<file path="config.mk">
export PLATFORM = ihp-sg13g2
export DESIGN_NAME = switch_debouncer_flat
export DESIGN_NICKNAME = d
export VERILOG_FILES = /design/src/rtl/debounce_pkg.sv /design/src/rtl/switch_debouncer_if.sv /design/src/rtl/sync_2ff.sv /design/src/rtl/switch_debouncer.sv /design/src/flat_wrapper.sv
export SDC_FILE = /design/constraint.sdc
export NUM_CORES = 1
export LEC_CHECK = 0
export BUFFER_PORTS_ARGS = -buffer_cell sg13g2_buf_2
export CORE_MARGIN = 20
export CORE_UTILIZATION = 59
export CTS_CLUSTER_SIZE = 4
export DETAILED_ROUTE_END_ITERATION = 8
export PLACE_DENSITY = 0.8
export SETUP_SLACK_MARGIN = 0.15
export SYNTH_ARGS = -nofsm -noshare
export SYNTH_HDL_FRONTEND = slang
export SYNTH_SLANG_ARGS = --single-unit
</file>
<file path="constraint.sdc">
create_clock -name clk -period 1.2 [get_ports clk]
set_input_delay 0.24 -clock clk [delete_from_list [all_inputs] [get_ports clk]]
set_output_delay 0.24 -clock clk [all_outputs]
set_load 0.01 [all_outputs]
</file>
<file path="src/rtl/debounce_pkg.sv">
// Shared constants and level encoding for the switch debouncer.
// The optional press-toggle output is built only when DEBOUNCE_TOGGLE_EN is defined.
package debounce_pkg;

    localparam int DEFAULT_STABLE_CYCLES = 1000000;
    localparam int SIM_STABLE_CYCLES     = 4;

    typedef enum logic {
        LVL_LOW  = 1'b0,
        LVL_HIGH = 1'b1
    } level_e;

endpackage

</file>
<file path="src/rtl/switch_debouncer_if.sv">
// Pin-side input and debounced outputs of the switch debouncer.
// There is no valid/ready pair: db_level is a level, db_rise/db_fall are one-cycle strobes.
interface switch_debouncer_if;

    logic raw_in;
    logic db_level;
    logic db_rise;
    logic db_fall;
    logic toggle_q;

    modport master (
        output raw_in,
        input  db_level,
        input  db_rise,
        input  db_fall,
        input  toggle_q
    );

    modport slave (
        input  raw_in,
        output db_level,
        output db_rise,
        output db_fall,
        output toggle_q
    );

endinterface

</file>
<file path="src/rtl/sync_2ff.sv">
// Two-flop synchroniser for one asynchronous bit; both flops reset to RST_VAL.
module sync_2ff #(
    parameter logic RST_VAL = 1'b0
) (
    input  logic clk,
    input  logic rst_n,
    input  logic d,
    output logic q
);

    logic meta_q;
    logic sync_q;

    // Nothing may sit between the two flops so the first one can settle.
    always_ff @(posedge clk or negedge rst_n) begin
        if (!rst_n) begin
            meta_q <= RST_VAL;
            sync_q <= RST_VAL;
        end else begin
            meta_q <= d;
            sync_q <= meta_q;
        end
    end

    assign q = sync_q;

endmodule

</file>
<file path="src/rtl/switch_debouncer.sv">
// Debounces one raw switch input into a clean level plus rise/fall strobes.
// Define DEBOUNCE_TOGGLE_EN to build the press-toggle flop behind toggle_q.
module switch_debouncer
    import debounce_pkg::*;
#(
    parameter int   STABLE_CYCLES = DEFAULT_STABLE_CYCLES,
    parameter logic RESET_LEVEL   = 1'b0
) (
    input  logic               clk,
    input  logic               rst_n,
    switch_debouncer_if.slave  dbif
);

    localparam int             CW      = $clog2(STABLE_CYCLES);
    localparam logic [CW-1:0]  CNT_MAX = CW'(STABLE_CYCLES - 1);

    logic          sync_q;
    level_e        sync_level;
    level_e        level_q, level_d;
    logic [CW-1:0] cnt_q, cnt_d;
    logic          rise_q, rise_d;
    logic          fall_q, fall_d;

    sync_2ff #(
        .RST_VAL (RESET_LEVEL)
    ) u_sync (
        .clk   (clk),
        .rst_n (rst_n),
        .d     (dbif.raw_in),
        .q     (sync_q)
    );

    assign sync_level = level_e'(sync_q);

    // Any cycle matching the current level wipes the count: no partial credit.
    always_comb begin
        level_d = level_q;
        cnt_d   = '0;
        rise_d  = 1'b0;
        fall_d  = 1'b0;
        if (sync_level != level_q) begin
            if (cnt_q == CNT_MAX) begin
                level_d = sync_level;
                rise_d  = (sync_level == LVL_HIGH);
                fall_d  = (sync_level == LVL_LOW);
            end else begin
                cnt_d = cnt_q + 1'b1;
            end
        end
    end

    always_ff @(posedge clk or negedge rst_n) begin
        if (!rst_n) begin
            level_q <= level_e'(RESET_LEVEL);
            cnt_q   <= '0;
            rise_q  <= 1'b0;
            fall_q  <= 1'b0;
        end else begin
            level_q <= level_d;
            cnt_q   <= cnt_d;
            rise_q  <= rise_d;
            fall_q  <= fall_d;
        end
    end

    assign dbif.db_level = (level_q == LVL_HIGH);
    assign dbif.db_rise  = rise_q;
    assign dbif.db_fall  = fall_q;

`ifdef DEBOUNCE_TOGGLE_EN
    logic tog_q, tog_d;

    // Flips on the same edge that raises db_rise, so both change together.
    always_comb begin
        tog_d = tog_q ^ rise_d;
    end

    always_ff @(posedge clk or negedge rst_n) begin
        if (!rst_n) begin
            tog_q <= 1'b0;
        end else begin
            tog_q <= tog_d;
        end
    end

    assign dbif.toggle_q = tog_q;
`else
    assign dbif.toggle_q = 1'b0;
`endif

endmodule

</file>
<file path="src/flat_wrapper.sv">
// flat-port wrapper written by rule: the top's interface ports become plain ports
module switch_debouncer_flat import debounce_pkg::*;
#(
    parameter int   STABLE_CYCLES = DEFAULT_STABLE_CYCLES,
    parameter logic RESET_LEVEL   = 1'b0
)
  (clk, rst_n, dbif_raw_in, dbif_db_level, dbif_db_rise, dbif_db_fall, dbif_toggle_q);
  switch_debouncer_if dbif_i ();
  input  logic clk;
  input  logic rst_n;
  input wire logic [$bits(dbif_i.raw_in)-1:0] dbif_raw_in;
  output wire logic [$bits(dbif_i.db_level)-1:0] dbif_db_level;
  output wire logic [$bits(dbif_i.db_rise)-1:0] dbif_db_rise;
  output wire logic [$bits(dbif_i.db_fall)-1:0] dbif_db_fall;
  output wire logic [$bits(dbif_i.toggle_q)-1:0] dbif_toggle_q;
  assign dbif_i.raw_in = dbif_raw_in;
  assign dbif_db_level = dbif_i.db_level;
  assign dbif_db_rise = dbif_i.db_rise;
  assign dbif_db_fall = dbif_i.db_fall;
  assign dbif_toggle_q = dbif_i.toggle_q;
  switch_debouncer #(.STABLE_CYCLES(STABLE_CYCLES), .RESET_LEVEL(RESET_LEVEL)) u_core (.clk(clk), .rst_n(rst_n), .dbif(dbif_i));
endmodule
</file>
### After elaboration in Yosys (flattened, before gate mapping)

Cells that the tools add are included.

* input port bits: 3
* register bits: 25
* output and inout bits: 4
* word-level logic and storage cells: 17

* reductions and logical operators: 1
* equal/unequal tests: 2
* $add $sub $neg: 1
* bitwise operators: 1
* multiplexer cells: 6

Operator list (count)
* 20-bit two-way mux: 2
* 20-bit by 1-bit adder with 20-bit output (second input constant): 1
* 20-bit == test (second input constant): 1
* 1-bit two-way mux: 4
* 2-bit AND reduction: 1
* 1-bit inequality test: 1
* 1-bit inverter: 1

### Depth between registers and ports, before layout

Gate-level depths: netlist of run 1.

* depth after elaboration: 3
* mapped depth: 6
* gate-level depth less buffers: 4

### Hierarchy

From an unflattened synthesis of run 1, not the netlist that was laid out.

* cells, all modules: 119
* area total of the unflattened synthesis: 2182.7 µm²

By module, submodules not included
* switch_debouncer: area an instance 2084.7 µm², seq. area each 1126.7 µm², cells each 117, times used 1
* sync_2ff: area an instance 98.0 µm², seq. area each 98.0 µm², cells each 2, times used 1

### Worst setup path before layout of run 1

Ideal clock, no wire load.

* path kind: reg2reg
* start: reg u_core.cnt_q[0]
* end: reg u_core.level_q (netlist: u_core.dbif.db_level)
* path buffers: 2
* required time: 1.078 ns
* path slack: 0.115 ns
* setup time: 0.122 ns
* period minus slack after synthesis: 1.085 ns
* arrival time: 0.964 ns
* cell stages (with the launch flop): 7
* cell sequence: dfrbpq_1 > nand4_1 > buf_2 > nor2_2 > and4_1 > buf_2 > mux2_1

* word-level cells in the longest chain between the ends: 2

Ends and longest elaborated chain
* start: declaration: line switch_debouncer.sv:20 `logic [CW-1:0] cnt_q, cnt_d;`
* start signal: assignment: line switch_debouncer.sv:60 `cnt_q <= cnt_d;`
* 20-bit == test: line switch_debouncer.sv:42 `if (cnt_q == CNT_MAX) begin`
* 2-bit AND reduction (no source line)
* end signal: assignment: line switch_debouncer.sv:54 `level_q <= level_e'(RESET_LEVEL);`
* end signal: assignment: line switch_debouncer.sv:59 `level_q <= level_d;`
* end: declaration: line switch_debouncer.sv:19 `level_e level_q, level_d;`

No other way between the ends.
A chain may end at the register's enable or synchronous reset.

### Worst setup path after layout of run 1

* start: reg u_core.cnt_q[17]
* end: reg u_core.fall_q (netlist: u_core.dbif.db_fall)

* word-level cells in the longest chain between the ends: 3

Ends and longest elaborated chain
* 20-bit == test: line switch_debouncer.sv:42
* 1-bit two-way mux: line switch_debouncer.sv:42
* 1-bit two-way mux: line switch_debouncer.sv:41 `if (sync_level != level_q) begin`
* named net u_core.fall_d: line switch_debouncer.sv:22 `logic fall_q, fall_d;`
* end signal: assignment: line switch_debouncer.sv:62 `fall_q <= fall_d;`
* end: declaration: line switch_debouncer.sv:22

The timed path passes the listed nets, and every way through them passes these cells.

==> impl_metrics.env, run 1 <==
export IMPL_fin_crit_sh=0.9555
export IMPL_h_tree_depth=2
export IMPL_detail_route_vias_per_cell=6.745
export IMPL_hold_violations=0
export IMPL_whs_ps=114.5
export IMPL_routedWlPerCell_um=27.75
export IMPL_r2r_end="u_core.dbif.db_fall"
export IMPL_cts_tree="built"
export IMPL_timing_fmax_mhz=872.2
export IMPL_cts_root_buffer="buf_2"
export IMPL_outcome="completed"
export IMPL_first_global_vias=1116
export IMPL_firstDrtPassIters=4
export IMPL_hold_path_end="u_core.u_sync.meta_q"
export IMPL_power_switching_mw=0.2135
export IMPL_maxCapViolCount=0
export IMPL_rsz0062_at_grt="yes"
export IMPL_p_clk_frac=0.187
export IMPL_crit_path_end_kind="register"
export IMPL_die_w_um=102.3
export IMPL_port_buffers=5
export IMPL_hold_class="input port to register"
export IMPL_vias=1268
export IMPL_io_pins=7
export IMPL_diodes=0
export IMPL_synth_distinct_cells=26
export IMPL_dpl_hpwl_um=2727
export IMPL_hold_buffers=0
export IMPL_synth_seq_cells=25
export IMPL_finalMaxSlewViolations=0
export IMPL_grt_max_degree=9
export IMPL_swShare=0.1476
export IMPL_min_delay_path_depth=1
export IMPL_place_worst_setup_slack_ps=57.06
export IMPL_syn_area_mm2=0.002290
export IMPL_p_comb_frac=0.031
export IMPL_tns_ps=0
export IMPL_syn_instance_count=126
export IMPL_grt_ovfl_total=0
export IMPL_die_area_mm2=0.01046
export IMPL_finalWeightedCongestion=0.4729
export IMPL_antenna_found_initial=0
export IMPL_slew_limit_headroom=0.9059
export IMPL_critPathRequiredTime_ps=1290
export IMPL_min_from="dbif_raw_in"
export IMPL_die_y_um=102.3
export IMPL_start_util=0.6522
export IMPL_tightest_slew_ps=236.0
export IMPL_crit_type="register to register"
export IMPL_powerDensity_mw_per_mm2=495.3
export IMPL_antenna_left=0
export IMPL_worstSetupStartpointType="register"
export IMPL_core_area_mm2=0.003511
export IMPL_synth_area_per_cell_um2=18.17
export IMPL_rows=15
export IMPL_cts_sinks=25
export IMPL_leakage_nw=58.61
export IMPL_r2r_start="u_core.cnt_q[17]"
export IMPL_setup_violations_final=0
export IMPL_drv_fanout=0
export IMPL_seq_power_share=0.783
export IMPL_drive_gt1_frac=0.2819
export IMPL_r2r_slack_ps=50
export IMPL_ctsLongestPathBuffers=2
export IMPL_min_period_ps=1147
export IMPL_ys_seq_area_frac=0.5349
export IMPL_syn_num_nets=129
export IMPL_grt_usage=0.05761
export IMPL_detail_route_iter0_violations=123
export IMPL_power_mw=1.447
export IMPL_ir_drop_mv=5.545
export IMPL_p_int_mw=1.233
export IMPL_drc=0
export IMPL_worstPathArrival_ps=1230
export IMPL_path_clk_slew_ps=70
export IMPL_wl_um=5217
export IMPL_skew_ps=9.883
export IMPL_fin_nets=190
export IMPL_fin_util=0.8320
export IMPL_fin_ws_ps=53.41
export IMPL_n_tap_cell=0
export IMPL_clkLatencyLatePin_ps=210
export IMPL_ff2ff_path_depth=6
export IMPL_synth_yosys_warnings=1
export IMPL_grt_pass1_wl_um=6667
export IMPL_cp_max_fo=5
export IMPL_synthToLayoutAreaGrowth_pct=27.58
export IMPL_cts_buffers=5
==> cell type report <==
| type | instances | area, um^2 |
|---|---|---|
| Inverter | 3 | 16.33 |
| Tie cell | 1 | 7.258 |
| Multi-Input combinational cell | 92 | 1080 |
| Fill cell | 112 | 589.7 |
| Clock buffer | 5 | 45.36 |
| Timing Repair Buffer | 59 | 509.8 |
| Sequential cell | 25 | 1246 |
| Clock inverter | 3 | 16.33 |
==> synth_stat cells, drive strengths merged <==
| library cell | instances | area share |
|---|---|---|
| a221oi | 1 | 0.0063 |
| a21o | 1 | 0.0055 |
| xnor2 | 8 | 0.051 |
| or2 | 1 | 0.0040 |
| and2 | 3 | 0.012 |
| nand2 | 7 | 0.022 |
| and4 | 6 | 0.038 |
| mux2 | 2 | 0.016 |
| o21ai | 4 | 0.016 |
| nor3 | 11 | 0.050 |
| a21oi | 6 | 0.024 |
| nor2 | 14 | 0.046 |
| buf | 5 | 0.017 |
| inv | 3 | 0.0071 |
| dfrbpq | 25 | 0.53 |
| nand2b | 4 | 0.016 |
| xor2 | 4 | 0.025 |
| nand4 | 5 | 0.024 |
| tielo | 1 | 0.0032 |
| nand3b | 2 | 0.011 |
| nor4 | 7 | 0.048 |
| nand3 | 6 | 0.024 |
==> cells in the final DEF (no fill, tap or decap), drive strengths merged, types with 2 or more instances in the layout <==
cell type / count
xnor2: 8
o21ai: 4
nand2: 7
buf: 64
nor3: 11
inv: 6
and2: 3
xor2: 4
a21oi: 6
dfrbpq: 25
nand3b: 2
nor2: 14
nand4: 5
nor4: 7
and4: 6
mux2: 2
nand3: 6
nand2b: 4
==> metal layers <==
layer,GRT usage,wire length (um),up-vias
Metal5,0,4,-
Metal4,0,488,2
Metal3,0.08618,2228,65
Metal2,0.1532,2497,610
Metal1,-,-,591
==> logic make-up (layout without fill, tap and decap cells) <==
family,after synthesis,in the layout,synth area share
simple gates,66,66,0.2940
flops,25,25,0.5349
compound gates,12,12,0.05151
xor+xnor,12,12,0.07607
buf+inv,8,70,0.02456
mux,2,2,0.01585
other cells,1,1,0.003170
==> metrics by stage <==
step | instances | cell area, um^2
after floorplan | 126 | 2306
after global placement | 144 | 2433
after detailed placement | 144 | 2433
after CTS | 173 | 2713
after global routing | 188 | 2921
final | 188 | 2921
==> critical path: stages (launching register included) <==
cell and delay [ps]:
dfrbpq_2 230, nand3_1 140, nor4_2 190, buf_1 100, nand4_1 170, buf_1 120, nor2_1 60
==> repair_timing <==
item / CTS / global route
setup buffers: 21 / 15
resized for setup: 16 / 16
pin swaps: 7 / 18
endpoints found under the setup margin: 10 / 15
hold endpoints to repair: 0 / 0
==> flip-flops by register name, indices dropped and copies added, names as in the netlist <==
register and flops:
u_core.u_sync.q 1, u_core.dbif.db_rise 1, u_core.cnt_q 20, u_core.u_sync.meta_q 1, u_core.dbif.db_level 1, u_core.dbif.db_fall 1
==> power groups by stage <==
stage | sequential (mW) | combinational (mW) | clock (mW)
floorplan | 1.15 | 0.0147 | 0
global placement | 1.15 | 0.0320 | 0
detailed placement | 1.16 | 0.0332 | 0
CTS | 1.13 | 0.0395 | 0.269
global route | 1.13 | 0.0479 | 0.302
finish | 1.13 | 0.0444 | 0.270
==> how the worst max path moves through the flow <==
stage	slack (ps)	cells after the start	to	start
2_1_floorplan	160	6	u_core.dbif.db_level	u_core.cnt_q[1]
3_3_place_gp	100	4	u_core.cnt_q[18]	u_core.cnt_q[6]
3_5_place_dp	60	4	u_core.cnt_q[18]	u_core.cnt_q[6]
4_1_cts	150	6	u_core.cnt_q[13]	u_core.cnt_q[6]
5_1_grt	-20	4	u_core.cnt_q[16]	u_core.cnt_q[13]
6_report	50	6	u_core.dbif.db_fall	u_core.cnt_q[17]
Power figures use the tool's default switching activity.
==> run 2, diff against run 1 <==
--- a/config.mk
+++ b/config.mk
@@ -6,7 +6,6 @@
 export NUM_CORES = 1
 export LEC_CHECK = 0
 export BUFFER_PORTS_ARGS = -buffer_cell sg13g2_buf_2
-export CORE_MARGIN = 20
 export CORE_UTILIZATION = 59
 export CTS_CLUSTER_SIZE = 4
 export DETAILED_ROUTE_END_ITERATION = 8
==> run 2 against run 1 <==
  * Global-route usage rose by 0.15 points
  * Die area fell by 9.5%
  * Worst hold slack improved by 4.2 ps
  * Via count fell by 13%
  * Non-clock buffer count fell by 15
  * Combinational power fell by 4.5%
  * Count of clock-buffer cells in the layout did not move
  * Final cell count fell by 8.0%
  * Sequential power barely moved
  * Sequential share of layout area rose by 2.7 points
==> impl_metrics.env, run 2 (synthesis results as in run 1) <==
export IMPL_vias=1098
export IMPL_core_area_mm2=0.003745
export IMPL_antenna_left=0
export IMPL_fin_nets=175
export IMPL_slew_limit_headroom=0.9041
export IMPL_start_util=0.6114
export IMPL_io_pins=7
export IMPL_final_cell_mix="buf_1, buf_2, dfrbpq_1"
export IMPL_cts_sinks=25
export IMPL_die_w_um=97.30
export IMPL_power_mw=1.437
export IMPL_dpl_cell_count=145
export IMPL_setup_violations_final=0
export IMPL_firstDrtPassIters=4
export IMPL_worstSetupStartpointType="register"
export IMPL_finalWeightedCongestion=0.4494
export IMPL_dpl_hpwl_um=2561
export IMPL_cts_buffers=5
export IMPL_h_tree_depth=2
export IMPL_powerDensity_mw_per_mm2=523.3
export IMPL_routedWlPerCell_um=23.16
export IMPL_die_y_um=97.30
export IMPL_skew_ps=10.87
export IMPL_detail_route_iter0_violations=92
export IMPL_rsz0062_at_grt="yes"
export IMPL_worstPathArrival_ps=1150
export IMPL_ctsLongestPathBuffers=2
export IMPL_wl_metal3_um=1449
export IMPL_min_period_ps=1106
export IMPL_die_area_mm2=0.009466
export IMPL_drv_fanout=0
export IMPL_grt_ovfl_total=0
export IMPL_maxCapViolCount=0
export IMPL_finalMaxSlewViolations=0
export IMPL_drive_gt1_frac=0.2370
export IMPL_tns_ps=0
export IMPL_tightest_slew_ps=240.5
export IMPL_drc=0
export IMPL_outcome="completed"
export IMPL_hold_class="input port to register"
export IMPL_final_cells=173
export IMPL_first_global_vias=997
export IMPL_fin_crit_sh=0.9217
export IMPL_grt_pass1_wl_um=6098
export IMPL_crit_type="register to register"
export IMPL_grt_max_degree=9
export IMPL_synthToLayoutAreaGrowth_pct=19.89
export IMPL_detail_route_vias_per_cell=6.347
export IMPL_grt_usage=0.05907
export IMPL_ir_drop_mv=5.422
export IMPL_final_common_cell="buf_1"
export IMPL_port_buffers=5
export IMPL_n_tap_cell=0
export IMPL_clkLatencyLatePin_ps=200
export IMPL_cts_root_buffer="buf_2"
export IMPL_antenna_found_initial=0
export IMPL_hold_violations=0
export IMPL_placed_cell_area_mm2=0.002437
export IMPL_path_clk_slew_ps=80
export IMPL_largest_register_ffs=20
export IMPL_whs_ps=118.7
export IMPL_wl_um=4006
export IMPL_timing_fmax_mhz=904.2
export IMPL_leakage_nw=79.89
export IMPL_rows=16
export IMPL_cp_max_fo=6
export IMPL_diodes=0
export IMPL_hold_buffers=0
export IMPL_finalInstanceArea_mm2=0.002745
export IMPL_critPathRequiredTime_ps=1250
export IMPL_largest_register="u_core.cnt_q"
export IMPL_n_fill_cell=148
export IMPL_metal2_length_um=2169
export IMPL_crit_path_end_kind="register"
export IMPL_cts_tree="built"
export IMPL_route_metal4_wl_um=388
## run 2: layer usage
metal   part of all wire  GRT usage  vias up
Metal5                 0          0        -
Metal4             0.097   0.001059        0
Metal3              0.36    0.07497       57
Metal2              0.54     0.1742      481
Metal1                 -          -      560
## run 2: per-stage QoR
stage | setup WS [ps] | util
5_1_grt | 31.49 | 0.7330
3_5_place_dp | 28.59 | 0.6507
4_1_cts | 129.5 | 0.7011
3_3_place_gp | 84.80 | 0.6507
2_1_floorplan | 158.9 | -
6_report | 94.00 | 0.7330
## run 2: what timing repair did
action	CTS	global route
gates resized for setup	9	12
setup buffers	10	10
pin swaps	6	9
endpoints found under the setup margin	15	22
## run 2: path summary, 6_finish.rpt
| check | startpoint | to | slack (ps) | cells past startpoint |
|---|---|---|---|---|
| setup reg to reg | u_core.cnt_q[4] | u_core.cnt_q[16] | 90 | 6 |
| setup / recovery | u_core.cnt_q[4] | u_core.cnt_q[16] | 90 | 6 |
| hold / removal | dbif_raw_in | u_core.u_sync.meta_q | 120 | 1 |
| min in group asynchronous | rst_n | u_core.cnt_q[5] | 250 | 1 |
| max in group asynchronous | rst_n | u_core.cnt_q[15] | 640 | 2 |
| hold reg to reg | u_core.u_sync.meta_q | u_core.u_sync.q | 220 | 0 |
## run 2: power by group
group	switching, mW	internal [mW]
logic	0.0281	0.0143
clock network	0.173	0.0915
registers	0.00392	1.13
## run 2: final cells by class
class,instances,area [um^2],area share
timing repair buffer,44,370.1,0.1348
inverter,3,16.33,0.005948
tie,1,7.258,0.002644
clock buffer,5,45.36,0.01652
multi-input combinational,92,1045,0.3807
clock inverter,3,16.33,0.005948
sequential,25,1245,0.4534
## run 2: critical path, cell delays in order (launching register included)
cell and delay (ps):
dfrbpq_2 230, nand4_1 160, buf_1 120, nor3_2 120, buf_8 110, nand3b_1 80, a221oi_1 140
==> run 3, diff against run 2 <==
--- a/config.mk
+++ b/config.mk
@@ -6,9 +6,10 @@
 export NUM_CORES = 1
 export LEC_CHECK = 0
 export BUFFER_PORTS_ARGS = -buffer_cell sg13g2_buf_2
-export CORE_UTILIZATION = 59
+export CORE_AREA = 18 18 81 84
 export CTS_CLUSTER_SIZE = 4
 export DETAILED_ROUTE_END_ITERATION = 8
+export DIE_AREA = 0 0 99 102
 export PLACE_DENSITY = 0.8
 export SETUP_SLACK_MARGIN = 0.15
 export SYNTH_ARGS = -nofsm -noshare
==> constraint.sdc (replaced) <==
create_clock -name clk -period 1.3 [get_ports clk]
set_input_delay 0.26 -clock clk [delete_from_list [all_inputs] [get_ports clk]]
set_output_delay 0.26 -clock clk [all_outputs]
set_load 0.01 [all_outputs]
==> run 3 against run 2 <==
  * Count of clock-buffer cells in the layout did not move
  * Sequential power decreased by 7%
  * Worst setup slack improved by 100 ps
  * Cell area down 7.5%
  * First-iteration DRC count rose by 28%
  * Global-route usage decreased by 0.65 points
  * Die area up 6.7%
  * Final cell count shrank 14%
  * Routed wire length down 15%
  * Flip-flop and latch count unchanged
  * Critical endpoint unchanged
  * Largest cell class unchanged
  * Largest power group unchanged
==> impl_metrics.env, run 3 (synthesis results as in run 1) <==
export IMPL_wl_metal3_um=1332
export IMPL_min_period_ps=1103
export IMPL_finalMaxSlewViolations=0
export IMPL_io_pins=7
export IMPL_grt_pass1_wl_um=5745
export IMPL_n_tap_cell=0
export IMPL_critPathRequiredTime_ps=1360
export IMPL_die_y_um=102
export IMPL_leakage_nw=103.0
export IMPL_cpMostUsedCell="and4_2"
export IMPL_h_tree_depth=2
export IMPL_hold_violations=0
export IMPL_fin_nets=151
export IMPL_diodes=0
export IMPL_cts_root_buffer="buf_2"
export IMPL_die_area_mm2=0.01010
export IMPL_power_mw=1.323
export IMPL_first_global_vias=953
export IMPL_outcome="completed"
export IMPL_maxCapViolCount=0
export IMPL_hold_class="input port to register"
export IMPL_largest_register_ffs=20
export IMPL_critPathMaxStageDelay_ps=240
export IMPL_tightest_slew_ps=221.2
export IMPL_start_util=0.5710
export IMPL_core_area_mm2=0.004010
export IMPL_seq_power_share=0.792
export IMPL_drv_fanout=0
export IMPL_slowest_stage="and4_2"
export IMPL_antenna_found_initial=0
export IMPL_route_metal4_wl_um=114
export IMPL_swShare=0.1425
export IMPL_grt_max_degree=9
export IMPL_crit_type="register to register"
export IMPL_fin_crit_sh=0.8481
export IMPL_antenna_left=0
export IMPL_power_switching_mw=0.1886
export IMPL_fin_ws_ps=197.5
export IMPL_powerDensity_mw_per_mm2=521.2
export IMPL_timing_fmax_mhz=907.0
export IMPL_worstPathArrival_ps=1160
export IMPL_metal2_length_um=1943
export IMPL_fin_util=0.6330
export IMPL_port_buffers=5
export IMPL_final_cell_mix="dfrbpq_1, nor2_1, buf_1"
export IMPL_final_common_cell="dfrbpq_1"
export IMPL_synthToLayoutAreaGrowth_pct=10.86
export IMPL_die_w_um=99
export IMPL_slew_limit_headroom=0.9118
export IMPL_p_clk_frac=0.186
export IMPL_cp_max_fo=5
export IMPL_cpLargestDelayFamily="simple AND/OR/NAND/NOR gates"
export IMPL_p_comb_frac=0.022
export IMPL_grt_ovfl_total=0
export IMPL_worstSetupStartpointType="register"
export IMPL_rows=17
export IMPL_cts_buffers=5
export IMPL_firstDrtPassIters=4
export IMPL_ir_drop_mv=2.997
export IMPL_dpl_hpwl_um=2488
export IMPL_path_clk_slew_ps=70
export IMPL_setup_violations_final=0
export IMPL_drc=0
export IMPL_cts_tree="built"
export IMPL_rsz0062_at_grt="yes"
export IMPL_tns_ps=0
export IMPL_skew_ps=6.859
export IMPL_top_layer_used="Metal4"
export IMPL_crit_chain="and4_2, and4_2, nand3b_1, a221oi_1"
export IMPL_drive_gt1_frac=0.2349
export IMPL_cts_sinks=25
export IMPL_largest_register="u_core.cnt_q"
export IMPL_detail_route_iter0_violations=118
export IMPL_critical_path_buf_inv_count=0
export IMPL_crit_path_end_kind="register"
export IMPL_grt_usage=0.05257
export IMPL_routedWlPerCell_um=22.75
export IMPL_p_int_mw=1.134
export IMPL_finalWeightedCongestion=0.4618
export IMPL_clkLatencyLatePin_ps=200
export IMPL_place_worst_setup_slack_ps=90.98
export IMPL_wl_um=3390
export IMPL_detail_route_vias_per_cell=6.342
export IMPL_ctsLongestPathBuffers=2
export IMPL_vias=945
==> run 3: through the flow <==
stage | area (um^2) | hold slack [ps] | cells
floorplan | 2290 | 183.6 | 126
global placement | 2361 | 184.7 | 135
detailed placement | 2361 | 190.2 | 135
CTS | 2455 | 128.6 | 144
global route | 2538 | 103.9 | 149
finish | 2538 | 139.9 | 149
==> run 3: final timing paths <==
check / from / endpoint / slack, ps / depth (start not counted)
max: u_core.cnt_q[13] / u_core.cnt_q[16] / 200 / 4
min: dbif_raw_in / u_core.u_sync.meta_q / 140 / 1
max reg2reg: u_core.cnt_q[13] / u_core.cnt_q[16] / 200 / 4
min reg2reg: u_core.u_sync.meta_q / u_core.u_sync.q / 210 / 0
max in group asynchronous: rst_n / u_core.cnt_q[15] / 720 / 2
min in group asynchronous: rst_n / u_core.dbif.db_level / 290 / 1
==> run 3: cell type report <==
class,instances,area [um^2]
tie,1,7.258
sequential,25,1245
timing repair buffer,20,179.6
multi-input combinational,92,1029
clock buffer,5,45.36
fill,200,1471
clock inverter,3,16.33
inverter,3,16.33
==> run 3: timing repair <==
item | CTS | global route
gates resized for setup | 5 | 14
setup buffers | 1 | 5
pin swaps | 1 | 3
hold buffers | 0 | 0
setup endpoints to repair | 5 | 8
==> run 3: power groups by stage <==
stage	registers [mW]	clock network [mW]	logic, mW
floorplan	1.07	0	0.0136
global placement	1.06	0	0.0285
detailed placement	1.07	0	0.0297
CTS	1.04	0.255	0.0298
global route	1.04	0.283	0.0331
finish	1.05	0.246	0.0294
==> run 3: layer usage <==
layer   up-vias  track usage
Metal5        -            0
Metal4        0     0.001881
Metal3       19      0.07544
Metal2      418       0.1396
Metal1      508            -
